==> config.mk <==
export PLATFORM = asap7
export DESIGN_NAME = a2d_scan_intf
export DESIGN_NICKNAME = d
export VERILOG_FILES = /design/src/rtl/a2d_pkg.sv /design/src/rtl/spi_frame_mstr.sv /design/src/rtl/a2d_scan_intf.sv
export SDC_FILE = /design/constraint.sdc
export NUM_CORES = 1
export LEC_CHECK = 0
export BUFFER_PORTS_ARGS = -buffer_cell BUFx2_ASAP7_75t_R
export CAP_MARGIN = 20
export CORE_MARGIN = 1
export CORE_UTILIZATION = 52
export CORNER = BC
export DETAILED_ROUTE_END_ITERATION = 7
export PLACE_DENSITY_LB_ADDON = 0.25
export SLEW_MARGIN = 20
export SYNTH_ARGS = -nofsm -noshare
export SYNTH_HDL_FRONTEND = slang
export SYNTH_HIERARCHICAL = 1
export SYNTH_MINIMUM_KEEP_SIZE = 0
export SYNTH_SLANG_ARGS = --single-unit
==> constraint.sdc <==
# times in ps, capacitances in fF
create_clock -name clk -period 935 [get_ports clk]
set_input_delay 187 -clock clk [delete_from_list [all_inputs] [get_ports clk]]
set_output_delay 187 -clock clk [all_outputs]
set_load 2 [all_outputs]
==> src/rtl/a2d_pkg.sv <==
// rtl/a2d_pkg.sv - shared types and helpers for the A2D scan interface
package a2d_pkg;

    localparam int CH_FIELD_W = 3;
    localparam int NUM_CH_MAX = 1 << CH_FIELD_W;
    localparam int CMD_W_MAX  = 32;

    typedef enum logic [2:0] {
        IDLE   = 3'd0,
        FRAME1 = 3'd1,
        GAP    = 3'd2,
        FRAME2 = 3'd3,
        DONE   = 3'd4
    } state_t;

    // Command word {2'b00, ch, zeros}, left-justified to frame_w bits.
    function automatic logic [CMD_W_MAX-1:0] make_cmd(input logic [CH_FIELD_W-1:0] ch,
                                                      input int frame_w);
        logic [CMD_W_MAX-1:0] word;
        word = {{(CMD_W_MAX-CH_FIELD_W){1'b0}}, ch};
        return word << (frame_w - 2 - CH_FIELD_W);
    endfunction

    // First channel set in mask after ptr, wrapping num_ch-1 -> 0.
    // Returns ptr itself if ptr is the only masked channel.
    function automatic logic [CH_FIELD_W-1:0] next_masked(input logic [CH_FIELD_W-1:0] ptr,
                                                          input logic [NUM_CH_MAX-1:0] mask,
                                                          input int num_ch);
        logic [CH_FIELD_W-1:0] nxt;
        logic [CH_FIELD_W-1:0] cand;
        logic                  found;
        nxt   = ptr;
        found = 1'b0;
        for (int i = 1; i <= NUM_CH_MAX; i++) begin
            if (i <= num_ch) begin
                cand = CH_FIELD_W'((int'(ptr) + i) % num_ch);
                if (!found && mask[cand]) begin
                    nxt   = cand;
                    found = 1'b1;
                end
            end
        end
        return nxt;
    endfunction

endpackage

==> src/rtl/spi_frame_mstr.sv <==
// rtl/spi_frame_mstr.sv - single clock-divided SPI frame: command out, read data in
module spi_frame_mstr #(
    parameter int FRAME_W  = 16,
    parameter int SCLK_DIV = 32
) (
    input  logic               clk,
    input  logic               rst,
    input  logic               wrt,
    input  logic [FRAME_W-1:0] cmd,
    input  logic               MISO,
    output logic               done,
    output logic [FRAME_W-1:0] rd_data,
    output logic               SS_n,
    output logic               SCLK,
    output logic               MOSI
);

    localparam int HALF   = SCLK_DIV / 2;
    localparam int DIV_W  = $clog2(HALF);
    localparam int EDGES  = 2 * FRAME_W;
    localparam int EDGE_W = $clog2(EDGES + 1);

    logic               active;
    logic [DIV_W-1:0]   div_cnt;
    logic [EDGE_W-1:0]  edge_cnt;
    logic [FRAME_W-1:0] tx_shift;
    logic [FRAME_W-1:0] rx_shift;
    logic               half_end;
    logic               last_half;

    // A half period ends every HALF clks; the extra final half is the trailing high phase.
    assign half_end  = active && (div_cnt == DIV_W'(HALF - 1));
    assign last_half = (edge_cnt == EDGE_W'(EDGES));
    assign MOSI      = tx_shift[FRAME_W-1];
    assign rd_data   = rx_shift;

    // Frame sequencer: leading high half, FRAME_W low/high periods, then SS_n release.
    always_ff @(posedge clk or posedge rst) begin
        if (rst) begin
            active   <= 1'b0;
            div_cnt  <= '0;
            edge_cnt <= '0;
            tx_shift <= '0;
            rx_shift <= '0;
            SS_n     <= 1'b1;
            SCLK     <= 1'b1;
            done     <= 1'b0;
        end else begin
            done <= 1'b0;
            if (!active) begin
                if (wrt) begin
                    active   <= 1'b1;
                    SS_n     <= 1'b0;
                    SCLK     <= 1'b1;
                    div_cnt  <= '0;
                    edge_cnt <= '0;
                    tx_shift <= cmd;
                end
            end else begin
                div_cnt <= half_end ? '0 : div_cnt + 1'b1;
                if (half_end) begin
                    if (last_half) begin
                        active   <= 1'b0;
                        SS_n     <= 1'b1;
                        done     <= 1'b1;
                        tx_shift <= '0;
                    end else begin
                        SCLK     <= ~SCLK;
                        edge_cnt <= edge_cnt + 1'b1;
                        if (SCLK) begin
                            // First fall keeps the MSB already on MOSI since SS_n fell.
                            if (edge_cnt != '0)
                                tx_shift <= {tx_shift[FRAME_W-2:0], 1'b0};
                        end else begin
                            rx_shift <= {rx_shift[FRAME_W-2:0], MISO};
                        end
                    end
                end
            end
        end
    end

endmodule

==> src/rtl/a2d_scan_intf.sv <==
// rtl/a2d_scan_intf.sv - two-frame ADC conversion sequencer with round-robin scan and result bank
module a2d_scan_intf
    import a2d_pkg::*;
#(
    parameter int NUM_CH   = 8,
    parameter int RES_W    = 12,
    parameter int FRAME_W  = 16,
    parameter int SCLK_DIV = 32
) (
    input  logic                  clk,
    input  logic                  rst,
    input  logic                  strt_cnv,
    input  logic [CH_FIELD_W-1:0] chnnl,
    input  logic                  scan_en,
    input  logic [NUM_CH-1:0]     ch_mask,
    input  logic [CH_FIELD_W-1:0] rd_chnl,
    input  logic                  MISO,
    output logic                  a2d_SS_n,
    output logic                  SCLK,
    output logic                  MOSI,
    output logic                  busy,
    output logic                  cnv_cmplt,
    output logic [CH_FIELD_W-1:0] cnv_chnl,
    output logic [RES_W-1:0]      res,
    output logic [RES_W-1:0]      rd_res,
    output logic                  rd_vld
);

    localparam int                  GAP_W    = $clog2(SCLK_DIV);
    localparam logic [CH_FIELD_W:0] NUM_CH_L = (CH_FIELD_W + 1)'(NUM_CH);

    state_t                state;
    logic [CH_FIELD_W-1:0] cur_ch;
    logic [CH_FIELD_W-1:0] scan_ptr;
    logic [GAP_W-1:0]      gap_cnt;
    logic [RES_W-1:0]      bank [NUM_CH_MAX];
    logic [NUM_CH_MAX-1:0] bank_vld;

    logic [NUM_CH_MAX-1:0] mask_ext;
    logic                  ss_ok;
    logic                  scan_ok;
    logic                  launch;
    logic [CH_FIELD_W-1:0] launch_ch;
    logic                  gap_end;
    logic                  spi_wrt;
    logic [FRAME_W-1:0]    spi_cmd;
    logic                  spi_done;
    logic [FRAME_W-1:0]    spi_rd_data;
    logic [RES_W-1:0]      spi_res;

    assign spi_res = RES_W'(spi_rd_data);
    assign rd_res  = bank[rd_chnl];
    assign rd_vld  = bank_vld[rd_chnl];

    // Launch arbitration (single-shot beats scan) and frame-start requests to the SPI engine.
    always_comb begin
        mask_ext  = NUM_CH_MAX'(ch_mask);
        ss_ok     = strt_cnv && ({1'b0, chnnl} < NUM_CH_L);
        scan_ok   = scan_en && (mask_ext != '0);
        launch    = (state == IDLE) && (ss_ok || scan_ok);
        launch_ch = ss_ok ? chnnl : next_masked(scan_ptr, mask_ext, NUM_CH);
        gap_end   = (state == GAP) && (gap_cnt == GAP_W'(SCLK_DIV - 2));
        spi_wrt   = launch || gap_end;
        spi_cmd   = FRAME_W'(make_cmd((state == IDLE) ? launch_ch : cur_ch, FRAME_W));
    end

    spi_frame_mstr #(
        .FRAME_W  (FRAME_W),
        .SCLK_DIV (SCLK_DIV)
    ) u_spi (
        .clk     (clk),
        .rst     (rst),
        .wrt     (spi_wrt),
        .cmd     (spi_cmd),
        .MISO    (MISO),
        .done    (spi_done),
        .rd_data (spi_rd_data),
        .SS_n    (a2d_SS_n),
        .SCLK    (SCLK),
        .MOSI    (MOSI)
    );

    // Conversion FSM: launch, command frame, SS_n gap, read frame, then publish the result.
    always_ff @(posedge clk or posedge rst) begin
        if (rst) begin
            state     <= IDLE;
            cur_ch    <= '0;
            scan_ptr  <= CH_FIELD_W'(NUM_CH - 1);
            gap_cnt   <= '0;
            busy      <= 1'b0;
            cnv_cmplt <= 1'b0;
            cnv_chnl  <= '0;
            res       <= '0;
            bank_vld  <= '0;
            for (int i = 0; i < NUM_CH_MAX; i++)
                bank[i] <= '0;
        end else begin
            cnv_cmplt <= 1'b0;
            case (state)
                IDLE: begin
                    // Also the cnv_cmplt cycle, so back-to-back scans launch from here.
                    busy <= launch;
                    if (launch) begin
                        state  <= FRAME1;
                        cur_ch <= launch_ch;
                        if (!ss_ok)
                            scan_ptr <= launch_ch;
                    end
                end
                FRAME1: begin
                    if (spi_done) begin
                        state   <= GAP;
                        gap_cnt <= '0;
                    end
                end
                GAP: begin
                    gap_cnt <= gap_cnt + 1'b1;
                    if (gap_end)
                        state <= FRAME2;
                end
                FRAME2: begin
                    if (spi_done)
                        state <= DONE;
                end
                DONE: begin
                    state            <= IDLE;
                    cnv_cmplt        <= 1'b1;
                    cnv_chnl         <= cur_ch;
                    res              <= spi_res;
                    bank[cur_ch]     <= spi_res;
                    bank_vld[cur_ch] <= 1'b1;
                end
                default: state <= IDLE;
            endcase
        end
    end

endmodule

==> flow_metrics.py, run 1 <==
metrics = {
    "outcome": {
        "status": "completed",
    },
    "detailed_routing": {
        "first_pass_iters": 4,
        "drt_iter0_drc": 297,
        "vias": 10300,
        "drt-wirelength-per-cell_um": 2.10,
        "drcViolationCount": 0,
        "routed_via_density": 7.44,
        "drt_wl_total_um": 2910,
        "ant_nets": 0,
    },
    "placed_design": {
        "hpwl_um": 1970,
        "place.gp.congestion": 0.551,
        "port-buffer-count": 51,
        "pre_cts_slack_ps": 284,
    },
    "cells_and_area": {
        "antenna_cells": 0,
        "drive_gt1_share_pct": 30.2,
        "nFillCells": 1457,
        "syn_to_final_growth_pct": 9.56,
        "nets": 1268,
        "multiInputGateArea_um2": 71.1,
        "register_area_um2": 67.1,
    },
    "clock_network": {
        "h-tree-depth": 4,
        "numCtsBuffers": 17,
        "clk_pin_slew_ps": 14,
        "cts_setup_buffers": 0,
        "clock-sinks": 177,
        "cts_tree": "built",
        "root_buffer": "BUFx4",
        "cts_hold_buf": 0,
        "cts_resized": 0,
        "clk_latency_ps": 64,
        "cts_max_path_buffers": 2,
    },
    "timing": {
        "fin_setup_tns_ps": 0,
        "post-route-period-util_pct": 70.7,
        "final-hold-violation-count": 0,
        "setup_viol": 0,
        "worstMarginPinSlew_ps": 242,
        "max_slew_margin_pct": 24.4,
        "timing.final.crit_period_ps": 661,
        "rsz0062_at_grt": "no",
        "worst_slack_ps": 274,
        "max_freq_ghz": 1.51,
        "clock-skew-final_ps": 4.47,
        "drv_slew": 0,
    },
    "setup_path": {
        "critPathArrivalTime_ps": 474,
        "slowest_stage": "INVx1",
        "worstPathCellList": "BUFx2 > INVx1 > OA211x2 > OR3x1 > OA21x2 > BUFx2",
        "r2r-start": "scan_ptr[1]$_DFFE_PP1P_",
        "cp.depth": 6,
        "cp_slowest_stage_delay_ps": 102,
        "end_kind": "primary output",
        "reg2reg_depth": 11,
        "critical_path_class": "in -> out",
        "r2r-end": "u_spi/tx_shift[11]$_DFFE_PP0P_",
        "critPathMaxFanout": 53,
        "critPathBufInv": 3,
        "worstPathRequired_ps": 748,
        "rrSetupSlack_ps": 534,
        "crit_path_start_kind": "input pin",
        "path_common_cell": "BUFx2",
        "worstSetupStartpoint": "rd_chnl[0]",
        "path_delay_family": "buffers and inverters",
        "crit_end": "rd_res[1]",
    },
    "run": {
        "cap_violations": 0,
    },
    "grt": {
        "grt.total_usage_pct": 9.70,
        "grt_pass1_wl_um": 4590,
        "grt_pass1_vias": 8937,
        "grt_start_max_net_pins": 70,
        "overflow": 0,
    },
    "yosys": {
        "syn_inst": 1077,
        "synth_area_per_cell_um2": 0.140,
        "netlist_area_um2": 151,
        "yosysWarnings": 33,
    },
    "floorplanning": {
        "io_pins": 52,
        "die_x_um": 19.0,
        "dieArea_um2": 362,
        "fp.coreArea_um2": 284,
        "die_height_um": 19.0,
        "start_util_pct": 53.0,
        "rows": 62,
    },
    "hold_path": {
        "hold_class": "reg -> reg",
    },
    "pwr": {
        "peakVddDrop_uv": 2120,
        "p_leak_nw": 87.8,
        "power.density_mw_per_mm2": 4540,
        "power_w": 0.000749,
    },
}
state kept, by name (all words and copies together) (netlist names), 4 cells and up:
register and cells:
u_spi/div_cnt 4, res 12, bank 96, u_spi/tx_shift 16, u_spi/edge_cnt 6, bank_vld 8, gap_cnt 5, u_spi/rd_data 12
report_power, final:
group          switching [W]  internal (W)  total (W)
sequential         0.0000257      0.000179   0.000205
combinational       0.000157      0.000137   0.000294
clock               0.000120      0.000130   0.000250
how the worst min path moves through the flow:
stage	slack (ps)	cells after the start	endpoint	startpoint
5_1_grt	38	1	bank_vld[5]$_DFFE_PP0P_	bank_vld[5]$_DFFE_PP0P_
3_5_place_dp	37	1	bank_vld[2]$_DFFE_PP0P_	bank_vld[2]$_DFFE_PP0P_
4_1_cts	38	1	bank_vld[2]$_DFFE_PP0P_	bank_vld[2]$_DFFE_PP0P_
6_report	37	1	bank_vld[2]$_DFFE_PP0P_	bank_vld[2]$_DFFE_PP0P_
2_1_floorplan	36	1	bank_vld[2]$_DFFE_PP0P_	bank_vld[2]$_DFFE_PP0P_
3_3_place_gp	37	1	bank_vld[2]$_DFFE_PP0P_	bank_vld[2]$_DFFE_PP0P_
layout by cell type, fill, tap and decap left out, drive strengths merged, types with 7 or more instances in the layout:
master,count
OR2,19
OA211,62
TIEHI,177
NOR2,15
OA21,180
OR3,67
TIELO,13
AOI22,17
NOR3,15
AND3,15
DFFASRHQN,177
OR4,11
NAND2,186
AND2,8
BUF,76
INV,120
XNOR2,7
OAI21,23
AO21,35
layout make-up:
| cell class | instances | share of cell area (%) |
|---|---|---|
| timing repair buffer | 55 | 2.47 |
| multi-input combinational | 696 | 43.1 |
| tap | 124 | 2.19 |
| clock inverter | 11 | 1.04 |
| sequential | 177 | 40.7 |
| inverter | 112 | 3.00 |
| clock buffer | 21 | 2.48 |
| tie | 190 | 5.04 |
per-layer routing:
| metal | share of wire [%] | wire length, um | track usage [%] |
|---|---|---|---|
| M2 | 37 | 1090 | 24.0 |
| M3 | 52 | 1520 | 20.0 |
| M4 | 9.4 | 274 | 2.00 |
| M5 | 1.0 | 29 | 1.40 |
| M6 | 0 | 0 | 0 |
| M7 | 0 | 0 | 0 |
worst register-to-register path, delay by kind of cell, from the launching register on:
family / cells / stage delay, ps
simple gates: 4 / 109
compound gates: 6 / 122
xor+xnor: 1 / 37
flops: 1 / 116
per-stage QoR:
stage | hold slack (ps) | utilization (%) | cell area, um2 | cells
after floorplan | 35.6 | - | 159 | 1264
after global placement | 37.0 | 56.1 | 159 | 1354
after detailed placement | 37.0 | 56.1 | 159 | 1354
after CTS | 37.5 | 58.1 | 165 | 1386
after global routing | 38.4 | 58.1 | 165 | 1386
final | 37.2 | 58.1 | 165 | 1386
Power figures use the tool's default switching activity.
==> inputs of run 2 (changes only) <==
Settings changed: ABC_AREA set to 1.
Clock period 935 ps to 615 ps, I/O delays scaled along.
==> run 2 against run 1 <==
Net effect:
- via count is 4.5% lower
- register-to-register slack got worse by 330 ps
- sequential power grew 16%
- utilization rose by 0.85 points
- clock skew increased by 2.0 ps
- combinational power is 75% lower
- non-clock buffer count increased by 2
- sequential share of layout area decreased by 0.58 points
- first-iteration DRC count is 2.4% lower
- critical path type unchanged
- highest routed layer unchanged
==> flow_metrics.py, run 2 <==
metrics = {
    "pwr": {
        "power.density_mw_per_mm2": 4140,
        "clockPowerShare_pct": 54.8,
        "sequentialPowerShare_pct": 34.4,
        "p_switching_w": 0.000251,
        "comb_power_share_pct": 10.8,
        "peakVddDrop_uv": 2190,
        "p_int_w": 0.000442,
        "p_leak_nw": 82.2,
        "p_sw_share_pct": 36.2,
        "power_w": 0.000693,
    },
    "grt": {
        "globalRoutem2Util_pct": 22.3,
        "grtUsagem4_pct": 2.03,
        "grt_use_m3_pct": 19.2,
        "grt_pass1_wl_um": 4400,
        "overflow": 0,
        "grt.total_usage_pct": 9.19,
        "grt_pass1_vias": 8797,
        "grt_start_max_net_pins": 53,
        "grt_busiest_layer": "M2",
    },
    "yosys": {
        "syn_inst": 1110,
        "synth_area_per_cell_um2": 0.135,
        "netlist_area_um2": 150,
        "yosysWarnings": 33,
    },
    "setup_path": {
        "critPathMaxFanout": 27,
        "crit_path_start_kind": "input pin",
        "cp_slowest_stage_delay_ps": 70,
        "slowest_stage": "INVx1",
        "end_kind": "primary output",
        "path_common_cell": "AO21x1",
        "critPathBufInv": 3,
        "worstPathRequired_ps": 492,
        "cp.depth": 7,
        "critical_path_class": "in -> out",
        "critPathArrivalTime_ps": 332,
        "reg2reg_depth": 15,
        "path_delay_family": "buffers and inverters",
        "worstPathCellList": "BUFx2 > INVx1 > AO21x1 > AO21x1 > AO21x1 > NAND2x1 > BUFx2",
    },
    "detailed_routing": {
        "wl_m4_um": 196,
        "drt-wirelength-per-cell_um": 1.87,
        "routed_via_density": 6.85,
        "first_pass_iters": 4,
        "drt_iter0_drc": 290,
        "vias": 9847,
        "wl_m3_um": 1390,
        "drcViolationCount": 0,
        "ant_nets": 0,
        "wl_m2_um": 1060,
        "drt_wl_total_um": 2680,
    },
    "timing": {
        "max_slew_margin_pct": 32.6,
        "timing.final.crit_period_ps": 455,
        "fin_setup_tns_ps": 0,
        "final-hold-violation-count": 0,
        "drv_slew": 0,
        "clock-skew-final_ps": 6.49,
        "setup_viol": 0,
        "max_freq_ghz": 2.20,
        "worstMarginPinSlew_ps": 216,
        "rsz0062_at_grt": "no",
        "post-route-period-util_pct": 74.0,
    },
    "cells_and_area": {
        "layout_commonest_cell": "AO21x1",
        "mostFrequentLayoutCells": "AO21x1 (190), DFFASRHQNx1 (177), TIEHIx1 (177)",
        "syn_to_final_growth_pct": 11.4,
        "antenna_cells": 0,
        "fin_util_pct": 59.0,
        "nets": 1319,
        "largestRegisters": "bank: 96 flops, u_spi/tx_shift: 16 flops",
        "drive_gt1_share_pct": 19.3,
        "final_cells": 1437,
        "largest_register": "bank",
        "largest_reg_flops": 96,
    },
    "clock_network": {
        "cts_hold_buf": 0,
        "numCtsBuffers": 17,
        "h-tree-depth": 4,
        "clk_pin_slew_ps": 14,
        "root_buffer": "BUFx4",
        "clock-sinks": 177,
        "cts_tree": "built",
        "cts_max_path_buffers": 2,
        "cts_resized": 0,
        "cts_setup_buffers": 0,
        "clk_latency_ps": 67,
    },
    "floorplanning": {
        "fp.coreArea_um2": 284,
        "dieArea_um2": 361,
        "rows": 62,
        "die_x_um": 19.0,
        "io_pins": 52,
        "start_util_pct": 52.9,
        "die_height_um": 19.0,
    },
    "run": {
        "cap_violations": 0,
    },
    "outcome": {
        "status": "completed",
    },
    "hold_path": {
        "whs_path_depth": 1,
        "hold_class": "reg -> reg",
    },
    "placed_design": {
        "port-buffer-count": 51,
        "dp.cells": 1405,
        "hpwl_um": 1820,
        "place.gp.congestion": 0.547,
    },
}
[run 2: cell count changes in the layout (fill, tap and decap cells not counted), moves of 11 or more]
cell     before  now
OR3x1        64    1
INVx1       110  123
OA21x2      180   87
NAND2x1     182  166
NOR2x1       15   68
OA211x2      62    0
OAI21x1      23   66
OR2x2        19    4
NOR2x2        0   11
AND2x2        7   33
AOI21x1       2   39
AOI22x1      17    1
AO21x1       32  190
[run 2: worst paths after layout]
path | startpoint | to | slack (ps)
setup / recovery | rd_chnl[0] | rd_res[8] | 160
hold / removal | bank_vld[0]$_DFFE_PP0P_ | bank_vld[0]$_DFFE_PP0P_ | 37
setup reg to reg | scan_ptr[0]$_DFFE_PP1P_ | u_spi/tx_shift[12]$_DFFE_PP0P_ | 204
hold reg to reg | bank_vld[0]$_DFFE_PP0P_ | bank_vld[0]$_DFFE_PP0P_ | 37
max in group asynchronous | rst | cnv_chnl[1]$_DFFE_PP0P_ | 426
min in group asynchronous | rst | gap_cnt[3]$_DFFE_PP0P_ | 66
[run 2: metal layers]
layer | vias up | share of wire (%)
M3 | 467 | 52
M6 | 0 | 0
M5 | 0 | 1.3
M4 | 46 | 7.3
M7 | - | 0
M1 | 3765 | -
M2 | 5569 | 39
[run 2: layout make-up]
class / instances / area [um2]
Fill cell: 1548 / 117
Multi-Input combinational cell: 722 / 70.6
Sequential cell: 177 / 67.1
Tie cell: 190 / 8.31
Inverter: 135 / 6.25
Timing Repair Buffer: 57 / 4.48
Tap cell: 124 / 3.62
Clock inverter: 15 / 3.59
Clock buffer: 17 / 3.37
[run 2: worst register-to-register path, stage by stage, from the launching register on]
cell and delay (ps):
DFFASRHQNx1 115, XNOR2x1 77, NAND2x1 17, AOI21x1 17, NOR2x2 13, NAND3x1 24
NOR3x1 19, NAND2x1 16, INVx1 7, AO21x1 16, NOR2x1 9, OAI21x1 14
AOI21x1 12, AND2x2 18, AOI21x1 8, OAI21x1 11
[run 2: stage by stage]
| stage | worst slack (ps) | instance area, um2 | hold WS, ps |
|---|---|---|---|
| floorplan | 139 | 158 | 35.2 |
| global placement | 164 | 160 | 36.8 |
| detailed placement | 164 | 160 | 36.9 |
| CTS | 164 | 167 | 37.5 |
| global route | 154 | 167 | 38.2 |
| finish | 160 | 167 | 37.4 |
[run 2: power groups by stage]
stage / Combinational [W] / Sequential, W / Clock [W]
2_1_floorplan: 0.0000615 / 0.000245 / 0
3_3_place_gp: 0.0000732 / 0.000245 / 0
3_5_place_dp: 0.0000744 / 0.000245 / 0
4_1_cts: 0.0000744 / 0.000239 / 0.000382
5_1_grt: 0.0000790 / 0.000238 / 0.000395
6_report: 0.0000747 / 0.000238 / 0.000380
==> inputs of run 3 (changes only) <==
Settings changed: ABC_AREA 1 to 0.
Clock period 615 ps to 457 ps, I/O delays scaled along.
==> run 3 against run 2 <==
Net effect:
- sequential power is 66% higher
- clock skew is 0.67 ps lower
- final cell count is 2.9% lower
- global-route usage is 0.61 points higher
- sequential share of layout area hardly changed
- utilization hardly changed
- combinational power grew to 8.3 times the previous value
- worst hold slack better by 0.069 ps
- via count is 5.0% higher
- clock power is 35% higher
- clock-buffer cell count stayed put
==> flow_metrics.py, run 3 (synthesized netlist as in run 1, its figures left out) <==
metrics = {
    "outcome": {
        "status": "completed",
    },
    "run": {
        "cap_violations": 0,
    },
    "detailed_routing": {
        "first_pass_iters": 4,
        "wl_m2_um": 1130,
        "wl_m3_um": 1480,
        "ant_nets": 0,
        "drt-wirelength-per-cell_um": 2.10,
        "drt_wl_total_um": 2920,
        "vias": 10300,
        "drt_iter0_drc": 279,
        "routed_via_density": 7.41,
        "drcViolationCount": 0,
        "wl_m4_um": 282,
    },
    "cells_and_area": {
        "largest_register": "bank",
        "largestRegisters": "bank: 96 flops, u_spi/tx_shift: 16 flops",
        "syn_to_final_growth_pct": 11.1,
        "nets": 1277,
        "fin_util_pct": 58.9,
        "layout_commonest_cell": "NAND2x1",
        "mostFrequentLayoutCells": "NAND2x1 (182), OA21x2 (180), DFFASRHQNx1 (177), TIEHIx1 (177), INVx1 (110)",
        "drive_gt1_share_pct": 30.7,
        "antenna_cells": 0,
        "largest_reg_flops": 96,
    },
    "clock_network": {
        "root_buffer": "BUFx4",
        "clk_latency_ps": 65,
        "numCtsBuffers": 17,
        "cts_tree": "built",
        "h-tree-depth": 4,
        "cts_setup_buffers": 0,
        "clock-sinks": 177,
        "cts_max_path_buffers": 2,
        "cts_resized": 0,
        "clk_pin_slew_ps": 21,
        "cts_hold_buf": 0,
    },
    "floorplanning": {
        "rows": 62,
        "dieArea_um2": 362,
        "die_x_um": 19.0,
        "fp.coreArea_um2": 284,
        "start_util_pct": 53.0,
        "die_height_um": 19.0,
        "io_pins": 52,
    },
    "setup_path": {
        "end_kind": "primary output",
        "r2r-start": "scan_ptr[1]$_DFFE_PP1P_",
        "worstPathRequired_ps": 366,
        "critPathMaxFanout": 26,
        "r2r-end": "u_spi/tx_shift[11]$_DFFE_PP0P_",
        "critical_path_class": "in -> out",
        "reg2reg_depth": 12,
        "rrSetupSlack_ps": 99,
        "crit_path_start_kind": "input pin",
        "critPathArrivalTime_ps": 288,
    },
    "pwr": {
        "peakVddDrop_uv": 3780,
        "p_leak_nw": 89.0,
        "power.density_mw_per_mm2": 9150,
    },
    "timing": {
        "worstMarginPinSlew_ps": 187,
        "max_freq_ghz": 2.64,
        "final-hold-violation-count": 0,
        "max_slew_margin_pct": 41.5,
        "setup_viol": 0,
        "post-route-period-util_pct": 83.0,
        "fin_setup_tns_ps": 0,
        "timing.final.crit_period_ps": 379,
        "rsz0062_at_grt": "no",
        "clock-skew-final_ps": 5.82,
        "drv_slew": 0,
    },
    "placed_design": {
        "port-buffer-count": 51,
        "place.gp.congestion": 0.562,
        "hpwl_um": 1980,
    },
    "grt": {
        "overflow": 0,
        "grt_pass1_vias": 8997,
        "grt.total_usage_pct": 9.80,
        "grt_start_max_net_pins": 92,
        "grt_pass1_wl_um": 4640,
    },
    "hold_path": {
        "hold_start": "bank_vld[4]$_DFFE_PP0P_",
        "hold_class": "reg -> reg",
        "whs_path_depth": 1,
        "min_to": "bank_vld[4]$_DFFE_PP0P_",
    },
}
-- run 3: worst max-delay path: stages --
cell and delay (ps):
BUFx2 34, INVx1 11, BUFx3 28, OA211x2 45, OR3x1 24, OA21x2 15, BUFx2 15
-- run 3: power breakdown --
part / total, W / switching, W / internal, W / leakage [nW]
Combinational: 0.000623 / 0.000347 / 0.000276 / 65.7
Sequential: 0.000395 / 0.0000288 / 0.000366 / 18.5
Clock: 0.000513 / 0.000273 / 0.000240 / 4.77
Total: 0.00153 / 0.000649 / 0.000882 / 89.0
-- run 3: worst max path at each step --
stage	start	endpoint	slack (ps)	cells after the start
after detailed placement	ch_mask[4]	u_spi/tx_shift[0]$_DFFE_PP0P_	74	12
after CTS	rd_chnl[1]	rd_res[4]	85	6
after global routing	rd_chnl[1]	rd_res[4]	74	6
after global placement	ch_mask[4]	u_spi/tx_shift[0]$_DFFE_PP0P_	77	12
final	rd_chnl[0]	rd_res[1]	78	7
after floorplan	rst	scan_ptr[0]$_DFFE_PP1P_	12	1
-- run 3: layout make-up --
| class | count | area [um2] |
|---|---|---|
| clock buffers | 17 | 3.37 |
| clock inverters | 15 | 3.85 |
| fillers | 1480 | 117 |
| inverters | 112 | 4.94 |
| multi-input cells | 696 | 71.1 |
| flip-flops and latches | 177 | 67.1 |
| well taps | 124 | 3.62 |
| tie cells | 190 | 8.31 |
| repair buffers | 64 | 5.03 |
-- run 3: through the flow --
stage | power, W | area (um2) | hold slack (ps) | cells | setup WS (ps)
floorplan | 0.000979 | 159 | 35.6 | 1264 | 12.2
global placement | 0.00102 | 160 | 37.0 | 1363 | 77.2
detailed placement | 0.00102 | 160 | 37.4 | 1363 | 73.8
CTS | 0.00153 | 167 | 37.9 | 1395 | 85.2
global route | 0.00158 | 167 | 38.8 | 1395 | 73.7
finish | 0.00153 | 167 | 37.4 | 1395 | 77.9
-- run 3: metal layers --
layer | GRT usage (%) | vias up | share of wire (%)
M7 | 0 | - | 0
M6 | 0 | 0 | 0.14
M5 | 1.26 | 2 | 1.0
M4 | 1.92 | 32 | 9.6
M3 | 19.9 | 641 | 51
M2 | 24.9 | 5852 | 39
M1 | - | 3811 | -
